$ cat src/rtl/rf_wb_arbiter.sv
// Register-file writeback arbiter: merges execute writebacks with load results,
// buffering up to two loads, killing WAW-stale loads and flagging head starvation.
module rf_wb_arbiter #(
  parameter int unsigned STARVE_MAX = 4
) (
  input  logic        clk_i,
  input  logic        rst_i,
  input  logic        ex_valid_i,
  input  logic [4:0]  ex_rd_add_i,
  input  logic [31:0] ex_rd_data_i,
  input  logic        ld_valid_i,
  output logic        ld_ready_o,
  input  logic [4:0]  ld_rd_add_i,
  input  logic [31:0] ld_rd_data_i,
  output logic        we_o,
  output logic [4:0]  rd_add_o,
  output logic [31:0] rd_data_o,
  output logic [31:0] pend_o,
  output logic        stall_o,
  output logic        err_o
);

  localparam logic [3:0] AGE_MAX = 4'(STARVE_MAX);

  typedef struct packed {
    logic [4:0]  add;
    logic [31:0] data;
  } entry_t;

  // Slot 0 is always the head; a valid slot 1 implies a valid slot 0.
  entry_t      ent_q [2];
  entry_t      ent_d [2];
  logic [1:0]  vld_q, vld_d;
  logic [3:0]  age_q, age_d;
  logic        stall_q, stall_d;
  logic        err_q, err_d;

  logic        ex_req;
  logic        ld_acc;
  logic        ld_live;
  logic [1:0]  kill;
  logic [1:0]  surv;
  logic        pop;
  logic        bypass;
  logic        push;
  logic        head_stays;
  entry_t      ld_ent;

  assign ld_ready_o = ~vld_q[1];
  assign ex_req     = ex_valid_i && (ex_rd_add_i != 5'd0);
  assign ld_acc     = ld_valid_i && ld_ready_o;
  // A same-cycle load to the register execute is writing is older, so it dies.
  assign ld_live    = ld_acc && (ld_rd_add_i != 5'd0) &&
                      !(ex_req && (ld_rd_add_i == ex_rd_add_i));
  assign ld_ent     = '{add: ld_rd_add_i, data: ld_rd_data_i};

  always_comb begin
    for (int i = 0; i < 2; i++) begin
      kill[i] = vld_q[i] && ex_req && (ent_q[i].add == ex_rd_add_i);
    end
  end

  assign surv       = vld_q & ~kill;
  assign pop        = !ex_req && vld_q[0];
  assign bypass     = !ex_req && !vld_q[0] && ld_live;
  assign push       = ld_live && !bypass;
  assign head_stays = vld_q[0] && ex_req && !kill[0];

  // NOTE: combinational blocks use blocking '=' with a default for every output
  // first, so no latch is inferred; state registers below use non-blocking '<='.
  always_comb begin
    ent_d = ent_q;
    vld_d = 2'b00;
    if (pop) begin
      ent_d[0] = ent_q[1];
      vld_d[0] = vld_q[1];
    end else if (surv[0]) begin
      vld_d = surv;
    end else begin
      ent_d[0] = ent_q[1];
      vld_d[0] = surv[1];
    end
    if (push) begin
      if (!vld_d[0]) begin
        ent_d[0] = ld_ent;
        vld_d[0] = 1'b1;
      end else begin
        ent_d[1] = ld_ent;
        vld_d[1] = 1'b1;
      end
    end
  end

  always_comb begin
    age_d = 4'd0;
    if (head_stays) begin
      age_d = (age_q == AGE_MAX) ? age_q : age_q + 4'd1;
    end
    stall_d = (age_d == AGE_MAX);
    err_d   = err_q | (ex_req & stall_q);
  end

  always_ff @(posedge clk_i or posedge rst_i) begin
    if (rst_i) begin
      vld_q   <= 2'b00;
      age_q   <= 4'd0;
      stall_q <= 1'b0;
      err_q   <= 1'b0;
    end else begin
      vld_q   <= vld_d;
      age_q   <= age_d;
      stall_q <= stall_d;
      err_q   <= err_d;
    end
  end

  // NOTE: payload storage needs no reset; the valid bits alone decide whether
  // a slot is meaningful, so clearing the data would only cost reset fanout.
  always_ff @(posedge clk_i) begin
    ent_q <= ent_d;
  end

  always_comb begin
    we_o      = 1'b0;
    rd_add_o  = 5'd0;
    rd_data_o = 32'd0;
    if (!rst_i) begin
      if (ex_req) begin
        we_o      = 1'b1;
        rd_add_o  = ex_rd_add_i;
        rd_data_o = ex_rd_data_i;
      end else if (pop) begin
        we_o      = 1'b1;
        rd_add_o  = ent_q[0].add;
        rd_data_o = ent_q[0].data;
      end else if (bypass) begin
        we_o      = 1'b1;
        rd_add_o  = ld_rd_add_i;
        rd_data_o = ld_rd_data_i;
      end
    end
  end

  // Pending mask reflects the FIFO contents as they stand after this cycle.
  always_comb begin
    pend_o = 32'd0;
    if (!rst_i) begin
      for (int i = 0; i < 2; i++) begin
        if (vld_d[i]) pend_o[ent_d[i].add] = 1'b1;
      end
    end
    pend_o[0] = 1'b0;
  end

  assign stall_o = stall_q;
  assign err_o   = err_q;

endmodule

$ cat config.mk
export PLATFORM = ihp-sg13g2
export DESIGN_NAME = rf_wb_arbiter
export DESIGN_NICKNAME = d
export VERILOG_FILES = /design/src/rtl/rf_wb_arbiter.sv
export SDC_FILE = /design/constraint.sdc
export NUM_CORES = 1
export LEC_CHECK = 0
export ABC_AREA = 1
export CAP_MARGIN = 20
export CORE_UTILIZATION = 40
export CTS_CLUSTER_SIZE = 6
export DETAILED_ROUTE_END_ITERATION = 10
export DONT_BUFFER_PORTS = 1
export PLACE_DENSITY_LB_ADDON = 0.1
export SYNTH_ARGS = -nofsm -noshare
export SYNTH_HDL_FRONTEND = slang
export SYNTH_SLANG_ARGS = --single-unit
$ cat constraint.sdc
create_clock -name clk_i -period 2.8 [get_ports clk_i]
set_clock_uncertainty 0.15 [all_clocks]
set_input_delay 0.56 -clock clk_i [delete_from_list [all_inputs] [get_ports clk_i]]
set_output_delay 0.56 -clock clk_i [all_outputs]
set_load 0.02 [all_outputs]
==> results.cfg <==
[worst_setup_path]
cp-endpoint = pend_o[7]
crit_path_end_kind = primary output
crit_path_start = ex_rd_add_i[1]
crit_arrival_ps = 1990
criticalPathCategory = input pin to primary output
timing.rr.end = ent_q[47]
reg2reg_depth = 12
r2r_slack_ps = 880
required_ps = 2090
critPathMaxFanout = 8
cp-start-kind = input pin
r2r_start = vld_q[1]

[detailed_routing]
routedWlPerCell_um = 27.8
routed_wl_mm = 23.6
wl_metal3_mm = 10.9
drtIter0Drc = 254
first_pass_iters = 4
routed-via-count = 5053
wl_metal4_um = 737
postRouteAntennaNets = 0
wl_metal2_mm = 12.0
drc = 0
viasPerCell = 5.94

[die]
n_tap_cell = 0
die_area_mm2 = 0.0360
die_h_um = 190
die_w_um = 190
start_util = 0.411
std_cell_rows = 40
ioPinCount = 151
coreArea_mm2 = 0.0233

[grt]
track_usage = 0.0885
overflow = 0
antenna_found_initial = 0
grt_max_degree = 71
grt_pass1_wl_mm = 35.9
grt_pass1_vias = 5161

[place]
post-dp-hpwl_mm = 18.4
numPortBuffers = 0
placed_area_mm2 = 0.0104
place_ws_ps = 6.63
dp_cells = 807
gp_congestion = 0.548

[sta]
timing.final.ws_setup_ps = 97.5
worst_pin_slew_ps = 284
min_period_ps = 2700
slew_headroom = 0.887
drv_fanout = 1
slew_violations = 0
min_period_over_period = 0.965
max_freq_mhz = 370
hold_viol_final = 0
setup_viol = 0

[synthesis]
synth_cell_types = 28
yosysTopAreaCell = dfrbpq_1
syn-instance-count = 685
synth_area_leaders = dfrbpq_1 (42%), nand2_1 (16%), nand3_1 (7.7%)
netlist_area_mm2 = 0.00958
ys_seq_area_frac = 0.419
yosys_warnings = 1
synth_seq_cells = 82
yosys.area.top_type_share = 0.419
syn_area_per_cell_um2 = 14.0

[outcome]
violations = fanout limit
run_status = complete, but fails checks

[clock_network]
clk_pin_slew_ps = 30
cts_buffers = 17
cts_sinks = 82
cts_root_buffer = buf_8
cts_tree = built
cts.path.max_buffers = 2
htree_num_levels = 4
cts_hold_buf = 0
clock_latency_ps = 310

[power_and_ir_drop]
p_sw_frac = 0.292
p_int_mw = 4.03
p_seq_frac = 0.454
ir_drop_mv = 6.13
clkPwrFrac = 0.224
switching_power_mw = 1.66
combPwrFrac = 0.322
power.density_mw_per_mm2 = 491
total_leakage_power_nw = 789

[layout]
n_antenna_cell = 0
fillCellCount = 1431
drive_gt1_frac = 0.157
area_delta_synth_final_pct = 20.9
final_nets = 917
fin_area_mm2 = 0.0116
layoutNonFillerInstCount = 851

[flow_run]
max-cap-violations = 0

[hold_path]
min-delay-start = ent_q[28]
hp-class = register to register
critical path, cell delays in order:
cell	delay, ps
nor2_1	50
nand3_1	120
nand2_2	80
nor3_1	60
nor2_2	140
nand2_2	140
o21ai_1	160
nand2_2	110
nor2b_1	120
buf_8	120
nand2_1	60
a21oi_1	120
buf_2	130
registers in the layout (all words and copies together) (netlist names):
register  count
ent_q        74
age_q         4
vld_q         2
err_o         1
stall_o       1
power groups by stage:
stage	clock network, mW	logic (mW)	registers (mW)
floorplan	0	1.28	2.51
global placement	0	1.63	2.59
detailed placement	0	1.65	2.60
CTS	1.30	1.70	2.58
global route	1.36	2.04	2.63
finish	1.28	1.83	2.58
cells by family (layout without fill, tap and decap cells):
logic type	count (synthesis)	in the layout	share of synthesized area
and+or+nand+nor	356	356	0.300
AOI/OAI and AO/OA	120	120	0.121
muxes	32	32	0.0606
DFF	82	82	0.419
other	2	75	0.00152
xor gates and xnor gates	16	16	0.0242
buffers and inverters	77	170	0.0725
metrics by stage:
stage                util  power [mW]  TNS (ps)  hold slack [ps]
floorplan               -        3.79         0              131
global placement    0.448        4.22         0              146
detailed placement  0.448        4.25         0              151
CTS                 0.486        5.59         0              145
global route        0.497        6.03     -66.0              163
finish              0.497        5.69         0              157
cell usage after synthesis:
cell and instances:
a21o_1 1, a21oi_1 74, a21oi_2 1, a22oi_1 37, and3_1 1, buf_1 36
buf_2 8, buf_4 1, buf_8 9, dfrbpq_1 82, inv_1 20, inv_2 2
inv_4 1, mux2_1 32, nand2_1 214, nand2_2 12, nand2b_1 3, nand3_1 81
nor2_1 12, nor2_2 12, nor2b_1 11, nor2b_2 3, nor3_1 7, o21ai_1 7
tiehi 1, tielo 1, xnor2_1 11, xor2_1 5
worst min path at each step:
stage	cells past startpoint	endpoint	slack, ps
2_1_floorplan	1	age_q[0]	130
3_3_place_gp	2	ent_q[62]	150
3_5_place_dp	2	ent_q[65]	150
4_1_cts	2	ent_q[67]	140
5_1_grt	2	ent_q[58]	160
6_report	2	ent_q[65]	160
metal layers:
| layer | vias to the layer above | GRT usage | part of all wire |
|---|---|---|---|
| Metal1 | 2602 | - | - |
| Metal2 | 2331 | 0.213 | 0.51 |
| Metal3 | 120 | 0.147 | 0.46 |
| Metal4 | 0 | 0.000248 | 0.031 |
| Metal5 | - | 0 | 0 |
layout by cell type, fill, tap and decap left out, types with 7 or more instances in the layout:
| cell | Yosys | final |
|---|---|---|
| nand2_1 | 214 | 206 |
| nand3_1 | 81 | 81 |
| dfrbpq_1 | 82 | 79 |
| a21oi_1 | 74 | 74 |
| tiehi | 1 | 74 |
| buf_1 | 36 | 53 |
| buf_2 | 8 | 50 |
| a22oi_1 | 37 | 37 |
| inv_1 | 20 | 33 |
| mux2_1 | 32 | 32 |
| nand2_2 | 12 | 20 |
| buf_16 | 0 | 16 |
| nor2_2 | 12 | 14 |
| buf_8 | 9 | 12 |
| xnor2_1 | 11 | 11 |
| nor2b_2 | 3 | 11 |
| nor2_1 | 12 | 10 |
| o21ai_1 | 7 | 7 |
timing repair:
action / in CTS / in global routing
endpoints found under the setup margin: 4 / 31
resized for setup: 0 / 39
pin swaps: 2 / 9
endpoints found under the hold margin: 0 / 0
setup buffers: 3 / 10
final cells by class:
class	instances	area, um2	area share
repair buffers	116	1130	0.0973
multi-input cells	524	4930	0.425
clock inverters	14	76.2	0.00658
inverters	23	136	0.0117
flip-flops and latches	82	4020	0.347
clock buffers	17	749	0.0647
tie cells	75	544	0.0470
Note: power is estimated with default switching activity, not from simulation.
